This design was run with a modified .lib file in place of the original IHP SG13G2 PDK's. Gate delays, capacitances and power were changed (see the excerpt below), so these are not the results of the original IHP SG13G2. The PDK's .lef, .gds and wire RC files are unchanged.

`src/rtl/pipe_stage_reg.sv`:
```
// Pipeline stage register: payload + valid, flush, bubble insertion with a
// saturating bubble counter, sticky overrun flag and an optional one-entry
// skid buffer enabled by defining PIPE_STAGE_SKID_EN.
module pipe_stage_reg #(
  parameter int unsigned      WIDTH        = 32,
  parameter logic [WIDTH-1:0] BUBBLE_VALUE = '0,
  parameter int unsigned      CNT_WIDTH    = 16
) (
  input  logic                 clk,
  input  logic                 rst,
  input  logic                 flush,
  input  logic                 stall_current_stage,
  input  logic                 stall_next_stage,
  input  logic                 in_valid,
  input  logic [WIDTH-1:0]     in,
  output logic                 out_valid,
  output logic [WIDTH-1:0]     out,
  output logic                 skid_full,
  output logic                 overrun_err,
  output logic [CNT_WIDTH-1:0] bubble_cnt
);

  logic [WIDTH-1:0]     out_q, out_d;
  logic                 out_valid_q, out_valid_d;
  logic                 overrun_q, overrun_d;
  logic [CNT_WIDTH-1:0] cnt_q, cnt_d;
  logic                 skid_valid_q;
  logic [WIDTH-1:0]     skid_data_q;

`ifdef PIPE_STAGE_SKID_EN
  logic                 skid_valid_d;
  logic [WIDTH-1:0]     skid_data_d;

  // Skid entry register.
  always_ff @(posedge clk) begin
    if (rst) begin
      skid_valid_q <= 1'b0;
      skid_data_q  <= BUBBLE_VALUE;
    end else begin
      skid_valid_q <= skid_valid_d;
      skid_data_q  <= skid_data_d;
    end
  end
`else
  // No skid storage: drain branches below fold away.
  assign skid_valid_q = 1'b0;
  assign skid_data_q  = BUBBLE_VALUE;
`endif

  // Next-state selection in priority order: flush, bubble/drain, hold, advance, capture.
  always_comb begin
    out_d       = out_q;
    out_valid_d = out_valid_q;
    overrun_d   = overrun_q;
    cnt_d       = cnt_q;
`ifdef PIPE_STAGE_SKID_EN
    skid_valid_d = skid_valid_q;
    skid_data_d  = skid_data_q;
`endif
    if (flush) begin
      out_d       = BUBBLE_VALUE;
      out_valid_d = 1'b0;
`ifdef PIPE_STAGE_SKID_EN
      skid_valid_d = 1'b0;
`endif
    end else if (stall_current_stage && !stall_next_stage) begin
      if (skid_valid_q) begin
        // Drain the skid entry; not counted as a bubble.
        out_d       = skid_data_q;
        out_valid_d = 1'b1;
`ifdef PIPE_STAGE_SKID_EN
        skid_valid_d = 1'b0;
`endif
      end else begin
        out_d       = BUBBLE_VALUE;
        out_valid_d = 1'b0;
        if (cnt_q != '1) cnt_d = cnt_q + CNT_WIDTH'(1);
      end
    end else if (stall_current_stage && stall_next_stage) begin
      // Hold everything.
    end else if (!stall_next_stage) begin
      if (skid_valid_q) begin
        // Older skid entry goes out first; incoming payload takes its place.
        out_d       = skid_data_q;
        out_valid_d = 1'b1;
`ifdef PIPE_STAGE_SKID_EN
        skid_valid_d = in_valid;
        if (in_valid) skid_data_d = in;
`endif
      end else begin
        out_d       = in;
        out_valid_d = in_valid;
      end
    end else begin
      // Downstream stalled while upstream still pushing.
`ifdef PIPE_STAGE_SKID_EN
      if (in_valid) begin
        if (!skid_valid_q) begin
          skid_valid_d = 1'b1;
          skid_data_d  = in;
        end else begin
          overrun_d = 1'b1;
        end
      end
`else
      overrun_d = 1'b1;
`endif
    end
  end

  // Stage state registers with synchronous reset.
  always_ff @(posedge clk) begin
    if (rst) begin
      out_q       <= BUBBLE_VALUE;
      out_valid_q <= 1'b0;
      overrun_q   <= 1'b0;
      cnt_q       <= '0;
    end else begin
      out_q       <= out_d;
      out_valid_q <= out_valid_d;
      overrun_q   <= overrun_d;
      cnt_q       <= cnt_d;
    end
  end

  assign out         = out_q;
  assign out_valid   = out_valid_q;
  assign skid_full   = skid_valid_q;
  assign overrun_err = overrun_q;
  assign bubble_cnt  = cnt_q;

endmodule

```
`config.mk`:
```
export PLATFORM = ihp-sg13g2
export DESIGN_NAME = pipe_stage_reg
export DESIGN_NICKNAME = d
export VERILOG_FILES = /design/src/rtl/pipe_stage_reg.sv
export SDC_FILE = /design/constraint.sdc
export NUM_CORES = 1
export LEC_CHECK = 0
export BUFFER_PORTS_ARGS = -buffer_cell sg13g2_buf_2
export CAP_MARGIN = 20
export CORE_MARGIN = 20
export CORE_UTILIZATION = 35
export CTS_CLUSTER_DIAMETER = 200
export DETAILED_ROUTE_END_ITERATION = 7
export GPL_ROUTABILITY_DRIVEN = 0
export LIB_FILES = /design/modified/sg13g2_stdcell_typ_1p20V_25C.lib
export MAX_ROUTING_LAYER = Metal4
export PLACE_DENSITY = 0.69
export REMOVE_ABC_BUFFERS = 1
export SKIP_LAST_GASP = 1
export SYNTH_ARGS = -nofsm -noshare
export SYNTH_HDL_FRONTEND = slang
export SYNTH_SLANG_ARGS = --single-unit
```
`constraint.sdc`:
```
create_clock -name clk -period 1.8 [get_ports clk]
set_input_delay 0.09 -clock clk [delete_from_list [all_inputs] [get_ports clk]]
set_output_delay 0.09 -clock clk [all_outputs]
set_load 0.01 [all_outputs]
```
`ihp-sg13g2_excerpts/config.mk`:
```
# Some lines of ihp-sg13g2/config.mk
# The design's config.mk overrides what is set with ?=.
export DONT_USE_CELLS += \
sg13g2_lgcp_1 \
sg13g2_sighold \
sg13g2_slgcp_1 \
sg13g2_dfrbp_2
export IO_PLACER_V ?= Metal2
export IO_PLACER_H ?= Metal3
export MIN_ROUTING_LAYER    ?= Metal2
export MAX_ROUTING_LAYER    ?= Metal5
```
`ihp-sg13g2_excerpts/tech.lef`:
```
# Some lines of ihp-sg13g2/lef/sg13g2_tech.lef
LAYER Metal2
  TYPE ROUTING ;
  DIRECTION VERTICAL ;
  PITCH 0.48 ;
  WIDTH 0.20 ;
END Metal2
LAYER Metal3
  TYPE ROUTING ;
  DIRECTION HORIZONTAL ;
  PITCH 0.42 ;
  WIDTH 0.20 ;
END Metal3
LAYER Metal4
  TYPE ROUTING ;
  DIRECTION VERTICAL ;
  PITCH 0.48 ;
  WIDTH 0.20 ;
END Metal4
LAYER Metal5
  TYPE ROUTING ;
  DIRECTION HORIZONTAL ;
  PITCH 0.42 ;
  WIDTH 0.20 ;
END Metal5
# Some lines of ihp-sg13g2/lef/sg13g2_stdcell.lef
SITE CoreSite
  CLASS CORE ;
  SIZE 0.48 BY 3.78 ;
END CoreSite
```
`ihp-sg13g2_excerpts/setRC.tcl`:
```
# Some lines of ihp-sg13g2/setRC.tcl
# Resistance in kohm and capacitance in pF, per um of wire. Final timing uses extracted values instead.
set_layer_rc -layer Metal2 -resistance 2.53519E-03 -capacitance 1.69121E-04
set_layer_rc -layer Metal3 -resistance 1.54329E-03 -capacitance 1.82832E-04
set_layer_rc -layer Metal4 -resistance 6.31424E-04 -capacitance 1.66454E-04
set_layer_rc -layer Metal5 -resistance 6.84051E-04 -capacitance 8.57431E-05
set_wire_rc -signal -resistance 2.07259E-03 -capacitance 1.73072E-04
set_wire_rc -clock -resistance 2.48603E-03 -capacitance 1.44812E-04
```
`ihp-sg13g2_excerpts/modified/cells.lib`:
```
/* modified .lib (not the original values) */
/* An excerpt, not the whole library; the values are the modified ones that the flow read. It holds,
   for a selection of cell families, the type with the most instances after synthesis of run 1. Some
   cells of the worst setup path after synthesis of run 1 are included. Some of that path's arcs
   have their delay table, with only the index points near the path's slews and loads. Where several
   tables fit an arc's edges, the slowest sets its delay; tables that set no delay on this path are
   left out. Further tables are examples, with their first few index points only. Other cells,
   attributes and tables are omitted. */
/* /design/modified/sg13g2_stdcell_typ_1p20V_25C.lib (modified) */
library (sg13g2_stdcell_typ_1p20V_25C) {
  delay_model : table_lookup;
  capacitive_load_unit (1,pf);
  leakage_power_unit : "1pW";
  time_unit : "1ns";
  voltage_unit : "1V";
  nom_voltage : 1.2;
  power_lut_template (POWER_7x7ds1) {
    variable_1 : input_transition_time;
    variable_2 : total_output_net_capacitance;
  }
  lu_table_template (TIMING_DELAY_7x7ds1) {
    variable_1 : input_net_transition;
    variable_2 : total_output_net_capacitance;
  }
  power_lut_template (passive_POWER_7x1ds1) {
    variable_1 : input_transition_time;
  }
  cell (sg13g2_a21oi_1) {
    area : 9.072;
    cell_leakage_power : 138.517;
    pin (Y) {
      direction : "output";
      function : "!((A1*A2)+B1)";
      max_capacitance : 0.3;
      internal_power () {
        related_pin : "B1";
        rise_power (POWER_7x7ds1) {
          index_1 ("0.0186, 0.0966, 0.174");
          index_2 ("0.001, 0.0234");
          values ( \
            "0.00209454, 0.00251245", \
            "0.00203902, 0.00228001", \
            "0.00218285, 0.00220851" \
          );
        }
      }
    }
    pin (A1) {
      direction : "input";
      capacitance : 0.00235086;
    }
    pin (A2) {
      direction : "input";
      capacitance : 0.0023786;
    }
    pin (B1) {
      direction : "input";
      capacitance : 0.00224507;
    }
  }
  cell (sg13g2_a221oi_1) {
    area : 14.5152;
    pin (Y) {
      direction : "output";
      function : "!((A1*A2)+(B1*B2)+C1)";
      max_capacitance : 0.3;
      timing () {
        related_pin : "A2";
        timing_sense : negative_unate;
        timing_type : combinational;
        when : "(A1 * B1 * !B2 * !C1)";
        cell_rise (TIMING_DELAY_7x7ds1) {
          index_1 ("0.0186, 0.0966, 0.174");
          index_2 ("0.001, 0.0234, 0.039");
          values ( \
            "0.128111, 0.343741, 0.49195", \
            "0.160799, 0.377787, 0.526219", \
            "0.183006, 0.40308, 0.551748" \
          );
        }
      }
    }
    pin (A1) {
      direction : "input";
      capacitance : 0.00231391;
    }
    pin (A2) {
      direction : "input";
      capacitance : 0.00234193;
    }
    pin (B1) {
      direction : "input";
      capacitance : 0.00228113;
    }
    pin (B2) {
      direction : "input";
      capacitance : 0.00235606;
    }
    pin (C1) {
      direction : "input";
      capacitance : 0.0022276;
    }
  }
  cell (sg13g2_and4_1) {
    area : 14.5152;
    cell_leakage_power : 192.924;
    pin (X) {
      direction : "output";
      function : "(A*B*C*D)";
      max_capacitance : 0.3;
      timing () {
        related_pin : "A";
        timing_sense : positive_unate;
        timing_type : combinational;
        cell_rise (TIMING_DELAY_7x7ds1) {
          index_1 ("0.0186, 0.0966");
          index_2 ("0.001, 0.0234");
          values ( \
            "0.139953, 0.241879", \
            "0.176948, 0.279718" \
          );
        }
      }
    }
    pin (A) {
      direction : "input";
      capacitance : 0.00255935;
    }
    pin (B) {
      direction : "input";
      capacitance : 0.00269545;
    }
    pin (C) {
      direction : "input";
      capacitance : 0.00269049;
    }
    pin (D) {
      direction : "input";
      capacitance : 0.00269908;
    }
  }
  cell (sg13g2_buf_1) {
    area : 7.2576;
    cell_leakage_power : 189.745;
    pin (X) {
      direction : "output";
      function : "A";
      max_capacitance : 0.3;
    }
    pin (A) {
      direction : "input";
      capacitance : 0.00219549;
    }
  }
  cell (sg13g2_buf_2) {
    area : 9.072;
    pin (X) {
      direction : "output";
      function : "A";
      max_capacitance : 0.6;
      timing () {
        related_pin : "A";
        timing_sense : positive_unate;
        timing_type : combinational;
        cell_rise (TIMING_DELAY_7x7ds1) {
          index_1 ("0.0186, 0.0966, 0.174, 0.3294");
          index_2 ("0.001, 0.0468");
          values ( \
            "0.0437333, 0.0984376", \
            "0.0729366, 0.128484", \
            "0.0918317, 0.148535", \
            "0.119178, 0.179179" \
          );
        }
      }
    }
    pin (A) {
      direction : "input";
      capacitance : 0.00254068;
    }
  }
  cell (sg13g2_dfrbpq_1) {
    area : 48.9888;
    cell_leakage_power : 1163.98;
    pin (Q) {
      direction : "output";
      function : "IQ";
      max_capacitance : 0.3;
      timing () {
        related_pin : "CLK";
        timing_sense : non_unate;
        timing_type : rising_edge;
        cell_rise (TIMING_DELAY_7x7ds1) {
          index_1 ("0.0186, 0.0966");
          index_2 ("0.001, 0.0234");
          values ( \
            "0.207895, 0.294669", \
            "0.257864, 0.345404" \
          );
        }
      }
    }
    pin (CLK) {
      direction : "input";
      capacitance : 0.00210496;
      internal_power () {
        rise_power (passive_POWER_7x1ds1) {
          index_1 ("0.0186, 0.0966, 0.174");
          values ( \
            "0.00740136, 0.00714254, 0.00716022" \
          );
        }
      }
    }
    pin (D) {
      direction : "input";
      capacitance : 0.00107891;
    }
    pin (RESET_B) {
      direction : "input";
      capacitance : 0.00386586;
    }
    ff (IQ,IQN) {
      clear : "RESET_B'";
      clocked_on : "CLK";
      next_state : "D";
    }
  }
  cell (sg13g2_inv_1) {
    area : 5.4432;
    cell_leakage_power : 162.548;
    pin (Y) {
      direction : "output";
      function : "!(A)";
      max_capacitance : 0.3;
      timing () {
        related_pin : "A";
        timing_sense : negative_unate;
        timing_type : combinational;
        cell_rise (TIMING_DELAY_7x7ds1) {
          index_1 ("0.0186, 0.0966, 0.174");
          index_2 ("0.001, 0.0234");
          values ( \
            "0.0255002, 0.105272", \
            "0.0493934, 0.15795", \
            "0.0613295, 0.199677" \
          );
        }
      }
    }
    pin (A) {
      direction : "input";
      capacitance : 0.00232263;
    }
  }
  cell (sg13g2_mux2_1) {
    area : 18.144;
    cell_leakage_power : 342.411;
    pin (X) {
      direction : "output";
      function : "(!S*A0)+(S*A1)";
      max_capacitance : 0.3;
      timing () {
        related_pin : "A0";
        timing_sense : positive_unate;
        timing_type : combinational;
        cell_rise (TIMING_DELAY_7x7ds1) {
          index_1 ("0.0186, 0.0966");
          index_2 ("0.001, 0.0234, 0.039");
          values ( \
            "0.0590995, 0.111927, 0.145133", \
            "0.0856657, 0.138743, 0.172021" \
          );
        }
      }
    }
    pin (A0) {
      direction : "input";
      capacitance : 0.00305861;
    }
    pin (A1) {
      direction : "input";
      capacitance : 0.00317307;
    }
    pin (S) {
      direction : "input";
      capacitance : 0.00555534;
    }
  }
  cell (sg13g2_nand4_1) {
    area : 10.8864;
    cell_leakage_power : 146.515;
    pin (Y) {
      direction : "output";
      function : "!(A*B*C*D)";
      max_capacitance : 0.3;
      timing () {
        related_pin : "C";
        timing_sense : negative_unate;
        timing_type : combinational;
        cell_fall (TIMING_DELAY_7x7ds1) {
          index_1 ("0.0966, 0.174, 0.3294");
          index_2 ("0.001, 0.0234");
          values ( \
            "0.119518, 0.327296", \
            "0.13995, 0.357014", \
            "0.17013, 0.41039" \
          );
        }
      }
    }
    pin (A) {
      direction : "input";
      capacitance : 0.00255522;
    }
    pin (B) {
      direction : "input";
      capacitance : 0.0026792;
    }
    pin (C) {
      direction : "input";
      capacitance : 0.00269587;
    }
    pin (D) {
      direction : "input";
      capacitance : 0.00266941;
    }
  }
  cell (sg13g2_nor2_1) {
    area : 7.2576;
    cell_leakage_power : 209.796;
    pin (Y) {
      direction : "output";
      function : "!(A+B)";
      max_capacitance : 0.3;
      internal_power () {
        related_pin : "B";
        rise_power (POWER_7x7ds1) {
          index_1 ("0.0186, 0.0966, 0.174");
          index_2 ("0.001, 0.0234");
          values ( \
            "0.00150292, 0.00178403", \
            "0.00144679, 0.0016136", \
            "0.00155047, 0.00159872" \
          );
        }
      }
    }
    pin (A) {
      direction : "input";
      capacitance : 0.00231092;
    }
    pin (B) {
      direction : "input";
      capacitance : 0.00221849;
    }
  }
  cell (sg13g2_nor4_2) {
    area : 21.7728;
    pin (Y) {
      direction : "output";
      function : "!(A+B+C+D)";
      max_capacitance : 0.6;
      timing () {
        related_pin : "D";
        timing_sense : negative_unate;
        timing_type : combinational;
        cell_rise (TIMING_DELAY_7x7ds1) {
          index_1 ("0.0966, 0.174, 0.3294");
          index_2 ("0.001, 0.0468");
          values ( \
            "0.0848065, 0.35822", \
            "0.102322, 0.384979", \
            "0.126821, 0.441382" \
          );
        }
      }
    }
    pin (A) {
      direction : "input";
      capacitance : 0.00437675;
    }
    pin (B) {
      direction : "input";
      capacitance : 0.00434504;
    }
    pin (C) {
      direction : "input";
      capacitance : 0.00431077;
    }
    pin (D) {
      direction : "input";
      capacitance : 0.00420582;
    }
  }
  cell (sg13g2_o21ai_1) {
    area : 9.072;
    cell_leakage_power : 277.342;
    pin (Y) {
      direction : "output";
      function : "!((A1+A2)*B1)";
      max_capacitance : 0.3;
      timing () {
        related_pin : "A1";
        timing_sense : negative_unate;
        timing_type : combinational;
        cell_rise (TIMING_DELAY_7x7ds1) {
          index_1 ("0.0186, 0.0966, 0.174");
          index_2 ("0.001, 0.0234");
          values ( \
            "0.0888992, 0.297424", \
            "0.126813, 0.340523", \
            "0.151466, 0.377407" \
          );
        }
      }
    }
    pin (A1) {
      direction : "input";
      capacitance : 0.00323669;
    }
    pin (A2) {
      direction : "input";
      capacitance : 0.00320698;
    }
    pin (B1) {
      direction : "input";
      capacitance : 0.00308124;
    }
  }
  cell (sg13g2_or4_2) {
    area : 16.3296;
    cell_leakage_power : 244.922;
    pin (X) {
      direction : "output";
      function : "(A+B+C+D)";
      max_capacitance : 0.6;
      timing () {
        related_pin : "A";
        timing_sense : positive_unate;
        timing_type : combinational;
        cell_rise (TIMING_DELAY_7x7ds1) {
          index_1 ("0.0186, 0.0966, 0.174");
          index_2 ("0.001, 0.0468, 0.078");
          values ( \
            "0.0691663, 0.13647, 0.175947", \
            "0.109558, 0.177084, 0.216528", \
            "0.138962, 0.208091, 0.247279" \
          );
        }
      }
    }
    pin (A) {
      direction : "input";
      capacitance : 0.00231113;
    }
    pin (B) {
      direction : "input";
      capacitance : 0.00224562;
    }
    pin (C) {
      direction : "input";
      capacitance : 0.00221715;
    }
    pin (D) {
      direction : "input";
      capacitance : 0.00214025;
    }
  }
  cell (sg13g2_tiehi) {
    area : 7.2576;
    cell_leakage_power : 91.1638;
    pin (L_HI) {
      direction : "output";
      function : "1";
    }
  }
}
```
# results with the modified .lib
; ---- Word-level counts from Yosys, hierarchy flattened
; Index checks and enable logic that the tools add are counted.
[word_totals]
reg_bits = 50
out_inout_bits = 51
[op_classes]
addsub = 1
n_eq_ne = 1
bitwise_logic = 4
n_reduce_logical = 7
[op_table]
columns = cell, count
row1 = $add A16 B1 Y16 const B, 1
row2 = $ne A16 B16 Y1 const B, 1
row3 = $not A1 Y1, 4
row4 = $reduce_and A4 Y1, 1
row5 = $reduce_and A3 Y1, 1
row6 = $reduce_or A3 Y1, 1
row7 = $logic_and A1 B1 Y1, 2
row8 = $reduce_and A2 Y1, 1
row9 = $logic_not A1 Y1, 1

; ---- Logic depth before layout (Yosys ltp)
; Gate-level depths: netlist of run 1.
[logic_depth]
depth_word = 4
depth_mapped = 5
mapped_depth_nobuf = 4

; ---- Worst setup path after synthesis of run 1
; No wires, ideal clock.
[synth_path]
path_kind = register to register
start = reg cnt_q[4], in the netlist bubble_cnt[4]
end = reg cnt_q[12], in the netlist bubble_cnt[12]
arrival_time_ns = 1.009
required_ns = 1.615
setup_slack_ns = 0.606
stages_incl_launch_ff = 6
path_buffers = 1
synth_period_minus_slack_ns = 1.194
cell_sequence = dfrbpq_1 -> nand4_1 -> nor4_2 -> buf_2 -> nand4_1 -> a221oi_1
[synth_via]
elab_chain_len = 2
[synth_lines]
columns = element, line
row1 = "start, declared", 26  ; logic [CNT_WIDTH-1:0] cnt_q, cnt_d;
row2 = "start signal, assigned", 122  ; cnt_q <= cnt_d;
row3 = branches (longest 2 deep; another with $add A16 B1 Y16), n/a
; Parallel ways; which one is timed is not known.
; A chain may end at the register's enable or synchronous reset.

; ---- Worst setup path after layout of run 1
[layout_path]
start = reg cnt_q[6], in the netlist bubble_cnt[6]
end = reg cnt_q[9], in the netlist bubble_cnt[9]
; Same word-level chain as after synthesis.

; ---- The excerpt's cells in the synthesized netlist of run 1
[synth_cells_by_type]
columns = cell, count, area_um2
row1 = dfrbpq_1, 50, 2449.4
row2 = nor2_1, 44, 319.3
row3 = a21oi_1, 42, 381.0
row4 = buf_1, 14, 101.6
row5 = inv_1, 7, 38.1
row6 = nand4_1, 6, 65.3
row7 = mux2_1, 5, 90.7
row8 = and4_1, 5, 72.6
row9 = o21ai_1, 3, 27.2
row10 = a221oi_1, 2, 29.0
row11 = nor4_2, 1, 21.8
row12 = or4_2, 1, 16.3
row13 = buf_2, 1, 9.1
row14 = tiehi, 1, 7.3
row15 = other types (10), 73, 680.4
row16 = all cells, 255, 4309.2

; ---- Worst setup path after synthesis of run 1, arc by arc
; No wires, ideal clock.
[synth_path_start]
path_kind = register to register
launch_clock_arrival_ns = 0.0000
[synth_path_arcs]
columns = cell, pins, edges, in_slew_ns, load_cap_pF, cell_delay_ns
row1 = dfrbpq_1, CLK -> Q, rise -> rise, 0.0000, 0.0233, 0.2823
row2 = nand4_1, C -> Y, rise -> fall, 0.1368, 0.0107, 0.2219
row3 = nor4_2, D -> Y, fall -> rise, 0.1844, 0.0051, 0.1296
row4 = buf_2, A -> X, rise -> rise, 0.1228, 0.0254, 0.1091
row5 = nand4_1, B -> Y, rise -> fall, 0.0508, 0.0023, 0.1054
row6 = a221oi_1, A2 -> Y, fall -> rise, 0.0954, 0.0011, 0.1610
[synth_path_end]
arrival_time_ns = 1.0092
required_ns = 1.6150
setup_slack_ns = 0.6058

# results with the modified .lib
==> results of run 1 <==
==> how the worst max path moves through the flow <==
stage / startpoint / end / slack (ns) / cells after the start
6_report: bubble_cnt[6]$_SDFFE_PP0P_ / bubble_cnt[9]$_SDFFE_PP0P_ / 0.50 / 4
5_1_grt: bubble_cnt[6]$_SDFFE_PP0P_ / bubble_cnt[10]$_SDFFE_PP0P_ / 0.36 / 4
4_1_cts: bubble_cnt[6]$_SDFFE_PP0P_ / bubble_cnt[9]$_SDFFE_PP0P_ / 0.49 / 4
3_5_place_dp: bubble_cnt[6]$_SDFFE_PP0P_ / bubble_cnt[9]$_SDFFE_PP0P_ / 0.52 / 4
3_3_place_gp: bubble_cnt[11]$_SDFFE_PP0P_ / bubble_cnt[14]$_SDFFE_PP0P_ / 0.56 / 4
2_1_floorplan: bubble_cnt[4]$_SDFFE_PP0P_ / bubble_cnt[12]$_SDFFE_PP0P_ / 0.50 / 4
==> registers in the layout, indices dropped and copies added, names as in the netlist <==
signal / flops
out_valid: 1
out: 32
bubble_cnt: 16
overrun_err: 1
==> metal layers <==
metal	global-route usage	vias up	routed length (um)
Metal1	-	1168	-
Metal2	0.124	911	4400
Metal3	0.0973	14	4610
Metal4	0	0	47
Metal5	-	-	0
==> where the power goes <==
group	switching (W)	total, W	internal [W]
clock network	0.000213	0.000373	0.000160
logic	0.0000632	0.000109	0.0000458
registers	0.00000624	0.00103	0.00102
total	0.000282	0.00151	0.00123
==> cell usage after synthesis, drive strengths merged, types with 4 or more instances <==
cell type	n	share of area
nand4	6	0.015
and3	4	0.012
mux2	5	0.021
inv	7	0.0088
nor2b	38	0.080
buf	15	0.026
nor3	10	0.021
nor4	6	0.018
nand3	6	0.013
and4	5	0.017
and2	4	0.0084
dfrbpq	50	0.57
nor2	44	0.074
a21oi	42	0.088
==> final cells by class <==
| cell class | instances | share of cell area |
|---|---|---|
| inverter | 7 | 0.00673 |
| sequential | 50 | 0.433 |
| multi-input combinational | 181 | 0.300 |
| timing repair buffer | 107 | 0.165 |
| clock buffer | 15 | 0.0308 |
| tie | 51 | 0.0654 |
==> worst max-delay path, delay by kind of cell, from the launching register on <==
| kind | cells | cell delay, ns |
|---|---|---|
| simple gates | 3 | 0.68 |
| flops | 1 | 0.32 |
| mux | 1 | 0.15 |
==> through the flow <==
step	utilization	total power (W)	area [um2]	hold WS, ns	setup slack, ns
floorplan	-	0.00109	4550	0.155	0.503
global placement	0.470	0.00115	5490	0.251	0.555
detailed placement	0.470	0.00115	5490	0.267	0.517
CTS	0.485	0.00153	5660	0.0769	0.494
global route	0.485	0.00159	5660	0.0754	0.363
finish	0.485	0.00151	5660	0.0862	0.500
==> cell families (layout without fill, tap and decap cells) <==
kind of cell | Yosys count | after routing | share of synthesized area
simple gates | 129 | 129 | 0.271
flops | 50 | 50 | 0.568
compound gates | 47 | 47 | 0.101
buf+inv | 22 | 129 | 0.0345
mux | 5 | 5 | 0.0211
other cells | 2 | 51 | 0.00337
==> run summary, run 1 <==
The cell depth of the worst flop-to-flop path was 4; the number of port buffers was 87. The run gives 0.877 as the remaining max-slew budget at the tightest pin. The fill cell total of the finished layout was 720. In the final design database the tool counted 445 nets.

Post-CTS timing repair inserted 0 buffers for setup. In this run the power density over the cells is 267 nW/um2. Max-cap violations in this run came to 0. For the arrival time reported for the critical path endpoint, the log shows 1.32 ns.

Number of global-route vias before repair: 2229. The worst-case IR drop observed on VDD is 2.59 mV. The clock arrives with 0.00168 ns of skew. The min-delay analysis places its worst path in the category input port to flip-flop.

Walking the worst path, the cells encountered are and3_1 -> nand3_1 -> nor3_1 -> mux2_1. The logs give 0 for the total count of hold-check failures in the final report and 0 for the number of antenna violations at the first check in global routing. The clock insertion delay at the later pin of the skew report is 0.17 ns, and the share of the yosys chip area belonging to registers is 0.568. The tools report the startpoint of the lowest-slack hold path as rst. In this run the number of H-tree levels came out at 3. Summing all flip-flop and latch instances after layout gives 2450 um2. Setup violations remaining at the end of the flow were counted as 0. The cell with the largest stage delay on the worst path is dfrbpq_1. The overflow left after global routing was 0. The logs give 411 for the final instance count without filler cells and 0 for the post-cts repair resize count.

The tools report the destination of the worst hold path as bubble_cnt[8]$_SDFFE_PP0P_. The count of cell types in the netlist is 24, and the average vias per placed instance is 5.09. In this run the standard cell core region covers 11700 um2. The final critical path time including I/O delays and setup is 1.30 ns. Counting tap cells, the placed design contains a total of 396 instances. The clock edge transition at the registers on the reported setup and hold paths was 0.03 ns; the number of iterations in the first detailed-routing pass was 4. The most common cell after layout, fill and taps aside was buf_2. In this design, the stage delay of the slowest critical-path cell is 0.32 ns.

In this run the count of I/O pins placed on the die edge is 89. The logs give 0.369 for the starting density of the core and 0.50 ns for the flop-to-flop setup slack. Counting instances, the worst hold path has a depth of 2.

The total negative slack for setup checks is 0 ns, and the fraction of final layout cells sized beyond drive strength 1 is 0.241. The worst setup path is captured at a flip-flop. The detailed router placed 2093 vias in this run. The overall fraction of global-route tracks in use came out at 0.0758. The TritonCTS buffer count is 9, and the mean post-synth cell area is 16.9 um2. In the final layout, the multi-input gates occupy 1700 um2. At the worst endpoint, the required time is 1.82 ns. Along the worst path, the maximum fanout reaches 7.

Entering global routing, the biggest net connects 9 pins. Synthesized instance count: 255. STA classifies the critical path startpoint as a flip-flop.

After synthesis the cells add up to 4310 um2. The flow inserted 0 tap cells. The area added between synthesis and finish came out at 31.4%. The run finished with clean final reports. The tools report the die area as 22800 um2. In this run, post-CTS hold repair placed 0 buffers. The run gives 50 as the clock sink total. The overall die width is 151 um. The initial detailed-routing violation count came out at 53.

The detail route stage leaves a number of antenna-violating nets equal to 0. Setup repair after global routing left no endpoint under its margin. Worst reg2reg path startpoint: bubble_cnt[6]$_SDFFE_PP0P_. The tools report the number of remaining DRC errors as 0. Wire length per cell after detailed routing: 22.0 um.

TritonCTS built the clock tree. For this run, the leading register cell type out of synthesis is dfrbpq_1. 0 antenna diodes ended up in the layout. The number of max-fanout violations in the final report was 0; the number of cell rows was 28. No sink is reached through more buffers than the 2 on the longest clock path. The run gives 0 as the number of slew-limit violations in the final report. Library cell used as clock root buffer: buf_4. In this run the critical register-to-register path is captured at bubble_cnt[9]$_SDFFE_PP0P_. Static timing analysis puts the maximum clock frequency at 769 MHz. The final HPWL from detailed placement is 7.48 mm, and the die outline height is 151 um.

For the total number of yosys warnings, the log shows 1. In this run the static leakage power is 648 nW. Synthesis inferred 50 register bits. The critical path in this run is classified as flip-flop to flip-flop.

The part of the cycle the worst path needs was 0.722; the wire length of the first global-routing pass was 13.7 mm. In the layout the commonest cells are 87 x buf_2, 50 x dfrbpq_1, 50 x tiehi. The wire length reported by the detailed router was 9.06 mm; the actual slew at the worst max-slew pin was 0.308 ns.
Note: power is estimated with default switching activity, not from simulation.
==> run 2, diff against run 1 <==
==> constraint.sdc (replaced) <==
create_clock -name clk -period 1.24 [get_ports clk]
set_input_delay 0.062 -clock clk [delete_from_list [all_inputs] [get_ports clk]]
set_output_delay 0.062 -clock clk [all_outputs]
set_load 0.01 [all_outputs]
# results with the modified .lib
==> run 2 against run 1 <==
Compared with the run above:
- sequential share of layout area is 1.4 points lower
- combinational power is 46% higher
- final cell count is 5.8% higher
- non-clock buffer count is 24 higher
- first-iteration DRC count is 36% higher
==> run summary, run 2 (synthesized netlist as in run 1, its figures left out) <==
The count of endpoints failing setup in the final report was 0 (unchanged). For the final HPWL from detailed placement, the log shows 7.78 mm (+3.9%). The maximum buffer depth of the clock tree was 2 (unchanged); the maximum number of pins on one net before global-route repair was 9 (unchanged).

The number of remaining DRC errors was 0 (unchanged); the utilization of the core after routing was 0.502 (+0.0171). The run gives 28 (unchanged) as the number of cell rows. The clock edge transition at the registers on the reported setup and hold paths is 0.04 ns (about the same), and the overflow left after global routing is 0 (unchanged).

The overall die width works out to 151 um (unchanged). In the layout the commonest cells are 89 x buf_2, 50 x tiehi, 49 x dfrbpq_1. The tools report the post-route worst hold slack as 0.0407 ns (-0.0455 ns). Number of slew-limit violations in the final report: 0 (unchanged).

The arrival time reported for the critical path endpoint was 1.19 ns (-0.13 ns). The clock insertion delay at the later pin of the skew report is 0.17 ns (about the same), and the remaining max-slew budget at the tightest pin is 0.902 (+0.0247). The critical path capture point type was a flip-flop.

TritonCTS built the clock tree. The critical path required time is 1.22 ns (-0.60 ns). The footprint of the multi-input gates is 1720 um2 (+1.2%), and the peak supply drop is 8.83 mV (+240%). For the total negative slack for setup checks, the log shows 0 ns (unchanged).

The worst slack at placement came out at 0.00974 ns (-0.508 ns). The final setup skew was 0.00213 ns (+0.000453 ns). The overall fraction of global-route tracks in use is 0.0779 (+0.00212).

For the number of antenna violations at the first check in global routing, the log shows 0 (unchanged). The final critical path time including I/O delays and setup works out to 1.21 ns (-0.0859 ns). The run gives 0 (unchanged) as the number of max-fanout violations in the final report. The peak fanout along the critical path was 6 (-1); the actual slew at the worst max-slew pin was 0.246 ns (-0.0620 ns). The maximum clock rate is 824 MHz (+7.1%). Fraction of final layout cells sized beyond drive strength 1: 0.241 (+0.000503).

The wire length reported by the detailed router is 9.34 mm (+3.1%), and the reported max-cap violation count is 0 (unchanged). The number of global-route vias before repair is 2268 (+1.7%). The die area was 22800 um2 (unchanged).

The initial detailed-routing violation count is 72 (+36%), and the TritonCTS buffer count is 9 (unchanged). The number of port buffers came out at 87 (unchanged). The die outline height was 151 um (unchanged); the clock sink total was 50 (unchanged). For the total count of hold-check failures in the final report, the log shows 0 (unchanged).

The worst setup path is of the flip-flop to flip-flop kind. Clock tree synthesis selected as its root buffer the cell buf_4. The tools report the type of origin of the critical path as a flip-flop. For the fill cell total of the finished layout, the log shows 701 (-2.6%).

The worst-case setup margin in the final layout is 0.0263 ns (-0.474 ns). The wire length of the first global-routing pass is 14.2 mm (+3.8%), and the total inserted antenna cells is 0 (unchanged). The tools report the number of nets with antenna violations after detailed routing as 0 (unchanged). The run gives 2450 um2 (about the same) as the area taken by flip-flops and latches. Number of flip-flops in the largest register: 32 (unchanged).

The run finished with clean final reports. The area growth from synthesis to layout is 36.0%. Average vias per placed instance: 4.91 (-3.5%).

The min-delay analysis places its worst path in the category input port to flip-flop. The CTS H-tree depth is 3 (unchanged), and the wire length per cell after detailed routing is 21.5 um (-2.6%). The part of the cycle the worst path needs was 0.979 (+0.257). The static leakage came out at 635 nW (-1.9%).

The number of iterations in the first detailed-routing pass came out at 4 (unchanged). Setup repair after global routing could not meet its margin everywhere. The power density over the cells came out at 375 nW/um2 (+40%). The run gives 469 (+5.4%) as the net total in the final layout. The number of tap instances is 0 (unchanged), and the top-level I/O count is 89 (unchanged).

Starting density of the core: 0.369 (unchanged). Hold-fix buffer count after cts: 0 (unchanged). Most common cell after layout, fill and taps aside: buf_2. The core outline area was 11700 um2 (unchanged).

The overall power is 0.00220 W (+45%). The number of vias after detailed routing is 2137 (+2.1%), and the flop-to-flop setup slack is 0.03 ns (-0.47 ns).
run 2: cell types whose count changed in the layout (fill, tap and decap cells not counted), sizes merged:
cell / previous run / this run
buf: 122 / 146
run 2: path summary, 6_finish.rpt:
check	from	endpoint	cells past startpoint
worst max-delay path	bubble_cnt[9]$_SDFFE_PP0P_	bubble_cnt[14]$_SDFFE_PP0P_	4
worst min-delay path	rst	bubble_cnt[15]$_SDFFE_PP0P_	2
worst max register to register	bubble_cnt[9]$_SDFFE_PP0P_	bubble_cnt[14]$_SDFFE_PP0P_	4
worst min register to register	overrun_err$_SDFFE_PP0P_	overrun_err$_SDFFE_PP0P_	2
run 2: critical path, stage by stage, from the launching register on:
cell,delay [ns]
dfrbpq_1,0.31
and4_2,0.28
and2_1,0.16
nand3_1,0.10
a221oi_1,0.16
run 2: what timing repair did:
action / 4_1_cts / 5_1_grt
setup endpoints to repair: 1 / 10
setup buffers: 1 / 4
resized for setup: 0 / 4
pin swaps: 1 / 4
run 2: stage by stage:
step | cell area, um2 | instances
after global routing | 5860 | 435
after floorplan | 4550 | 289
after CTS | 5810 | 431
after detailed placement | 5630 | 415
after global placement | 5630 | 415
final | 5860 | 435
run 2: final cells by class:
class / count / area share
multi-input combinational: 181 / 0.293
clock buffer: 15 / 0.0297
inverter: 7 / 0.00650
tie: 51 / 0.0631
timing repair buffer: 131 / 0.190
sequential: 50 / 0.418
run 2: where the power goes:
| part | total [W] | switching, W | internal, W |
|---|---|---|---|
| combinational | 0.000159 | 0.0000919 | 0.0000671 |
| clock | 0.000543 | 0.000311 | 0.000232 |
| sequential | 0.00149 | 0.00000789 | 0.00149 |
run 2: routing by layer:
| layer | global-route usage | wire length [um] | part of all wire | vias to the layer above |
|---|---|---|---|---|
| Metal5 | - | 0 | 0 | - |
| Metal2 | 0.124 | 4610 | 0.49 | 910 |
| Metal4 | 0 | 35 | 0.0037 | 0 |
| Metal1 | - | - | - | 1219 |
| Metal3 | 0.103 | 4700 | 0.50 | 8 |
==> run 3, diff against run 2 <==
--- a/config.mk
+++ b/config.mk
@@ -8,13 +8,13 @@
 export BUFFER_PORTS_ARGS = -buffer_cell sg13g2_buf_2
 export CAP_MARGIN = 20
 export CORE_MARGIN = 20
-export CORE_UTILIZATION = 35
+export CORE_UTILIZATION = 51
 export CTS_CLUSTER_DIAMETER = 200
 export DETAILED_ROUTE_END_ITERATION = 7
 export GPL_ROUTABILITY_DRIVEN = 0
 export LIB_FILES = /design/modified/sg13g2_stdcell_typ_1p20V_25C.lib
 export MAX_ROUTING_LAYER = Metal4
-export PLACE_DENSITY = 0.69
+export PLACE_DENSITY = 0.92
 export REMOVE_ABC_BUFFERS = 1
 export SKIP_LAST_GASP = 1
 export SYNTH_ARGS = -nofsm -noshare
# results with the modified .lib
==> run 3 against run 2 <==
Compared with the run above:
- non-clock buffer count down 4
- cell area down 0.59%
- clock skew down 0.00050 ns
- highest routed layer unchanged
==> run summary, run 3 (synthesized netlist as in run 1, its figures left out) <==
The run finished with clean final reports. The initial detailed-routing violation count is 97 (+35%). The final setup skew came out at 0.00163 ns (-0.000502 ns). Global routing Metal3 resource utilization: 0.116 (+0.0135). The logs give 2215 (+3.6%) for the number of vias after detailed routing and 0.541 (+0.172) for the starting density of the core. The peak supply drop is 2.97 mV (-66%), and the cell depth of the worst flop-to-flop path is 4 (unchanged). Setup repair after global routing could not meet its margin everywhere. The Metal4 track demand over resource in global routing is 0 (unchanged), and the die outline height is 132 um (-13%). TritonCTS built the clock tree. Total count of hold-check failures in the final report: 0 (unchanged). The clock sink total is 50 (unchanged), and the number of flip-flops in the largest register is 32 (unchanged).

The routed length on Metal4 came out at 272 um (+680%). STA classifies the critical path startpoint as a flip-flop. For the TritonCTS buffer count, the log shows 9 (unchanged).

The tools report the number of tap instances as 0 (unchanged). The fraction of final layout cells sized beyond drive strength 1 works out to 0.251 (+0.00920). The clock insertion delay at the later pin of the skew report was 0.17 ns (about the same); the peak fanout along the critical path was 5 (-1). The final critical path time including I/O delays and setup is 1.18 ns (-0.0335 ns), and the wire length reported by the detailed router is 9.75 mm (+4.4%). In this run the clock root is driven by a buf_4.

The net total in the final layout is 465 (-0.85%). The logs give 0.202 (+0.0787) for the Metal2 usage in global routing and 0 (unchanged) for the number of slew-limit violations in the final report. Overall die width: 132 um (-13%). The clock edge transition at the registers on the reported setup and hold paths works out to 0.03 ns (about the same). The final HPWL from detailed placement is 8.08 mm (+3.9%). The run gives 7970 um2 (-32%) as the core outline area.

The average vias per placed instance was 5.14 (+4.6%). The actual slew at the worst max-slew pin came out at 0.233 ns (-0.0135 ns). The post-route worst hold slack is 0.110 ns (+0.0694 ns), and the number of port buffers is 87 (unchanged). The number of nets with antenna violations after detailed routing is 0 (unchanged), and the top-level I/O count is 89 (unchanged). The number of cell rows is 23 (-18%), and the maximum clock rate is 847 MHz (+2.8%). The logs give 0 (unchanged) for the total inserted antenna cells and 4.31 mm (-8.3%) for the Metal3 wire length.

The number of global-route vias before repair came out at 2273 (+0.22%). The run gives 15.1 mm (+6.3%) as the wire length of the first global-routing pass. Overall fraction of global-route tracks in use: 0.107 (+0.0292). The area added between synthesis and finish came out at 35.2%. By startpoint and endpoint, the worst setup path is classified as flip-flop to flip-flop. The run gives 4 (unchanged) as the number of iterations in the first detailed-routing pass. The layer flagged by global routing as most heavily used is Metal2. The maximum buffer depth of the clock tree was 2 (unchanged). The critical path required time came out at 1.22 ns (about the same). For the number of antenna violations at the first check in global routing, the log shows 0 (unchanged).

The remaining max-slew budget at the tightest pin was 0.907 (+0.00537). The worst register-to-register path ends at bubble_cnt[14]$_SDFFE_PP0P_. The run gives 9 (unchanged) as the maximum number of pins on one net before global-route repair. The run gives 0.06 ns (+0.03 ns) as the flop-to-flop setup slack.

The static leakage is 290 nW (-54%). The arrival time reported for the critical path endpoint came out at 1.16 ns (-0.03 ns). The reported max-cap violation count is 0 (unchanged), and the count of endpoints failing setup in the final report is 0 (unchanged). The number of remaining DRC errors is 0 (unchanged). Routed length on Metal2: 5.17 mm (+12%). STA classifies the critical path endpoint as a flip-flop.

Overflow left after global routing: 0 (unchanged). The total negative slack for setup checks is 0 ns (unchanged). The startpoint identified for the worst register-to-register timing path is bubble_cnt[12]$_SDFFE_PP0P_.

In this run the worst setup path terminates at bubble_cnt[14]$_SDFFE_PP0P_. The die area is 17400 um2 (-24%). Wire length per cell after detailed routing: 22.6 um (+5.4%).

The top cell types in the final layout, fill and taps aside, are 89 x buf_2, 50 x tiehi, 45 x dfrbpq_1. Part of the cycle the worst path needs: 0.952 (-0.0270). The hold-fix buffer count after cts was 0 (unchanged); the power density over the cells was 376 nW/um2 (+0.45%).

Critical path launch point: bubble_cnt[12]$_SDFFE_PP0P_. The worst hold-check path type was input port to flip-flop. Leaving out fill and tap cells, the most frequent cell in the layout is buf_2. The utilization of the core after routing was 0.731 (+0.229). Number of max-fanout violations in the final report: 0 (unchanged).

The tools report the CTS H-tree depth as 3 (unchanged).
## run 3: critical path, stage by stage (launching register included)
cell and delay (ns):
dfrbpq_2 0.28, and4_1 0.26, and2_1 0.17, nand3_1 0.11, a221oi_1 0.17
## run 3: worst min-delay path by stage
stage	from	end	cells past startpoint
floorplan	rst	bubble_cnt[15]$_SDFFE_PP0P_	1
global placement	in[23]	out[23]$_SDFFE_PP0P_	4
detailed placement	in[5]	out[5]$_SDFFE_PP0P_	4
CTS	in[5]	out[5]$_SDFFE_PP0P_	4
global route	in[14]	out[14]$_SDFFE_PP0P_	4
finish	in[16]	out[16]$_SDFFE_PP0P_	4
## run 3: repair_timing
item	CTS	global route
pin swaps	1	2
gates resized for setup	0	8
gates cloned	0	0
endpoints found under the hold margin	0	0
setup buffers	1	2
endpoints found under the setup margin	2	10
## run 3: layout make-up
class	instances	area (um2)
Clock buffer	15	174
Tie cell	51	370
Fill cell	364	2140
Inverter	7	38.1
Timing Repair Buffer	127	1080
Sequential cell	50	2460
Multi-Input combinational cell	181	1700
## run 3: per-stage QoR
stage | cell area [um2] | worst slack (ns) | power [W] | instances
after floorplan | 4550 | -0.0573 | 0.00158 | 289
after CTS | 5800 | 0.0286 | 0.00222 | 429
after global placement | 5610 | 0.0807 | 0.00166 | 413
final | 5830 | 0.0598 | 0.00219 | 431
after detailed placement | 5610 | -0.0213 | 0.00167 | 413
after global routing | 5830 | -0.00518 | 0.00230 | 431
## run 3: report_power, final
part | internal (W) | switching [W]
Sequential | 0.00149 | 0.00000824
Combinational | 0.0000676 | 0.0000979
Clock | 0.000232 | 0.000301
Total | 0.00179 | 0.000407
## run 3: per-layer routing
| metal | part of all wire | vias to the layer above |
|---|---|---|
| Metal1 | - | 1206 |
| Metal5 | 0 | - |
| Metal2 | 0.53 | 967 |
| Metal4 | 0.028 | 0 |
| Metal3 | 0.44 | 42 |
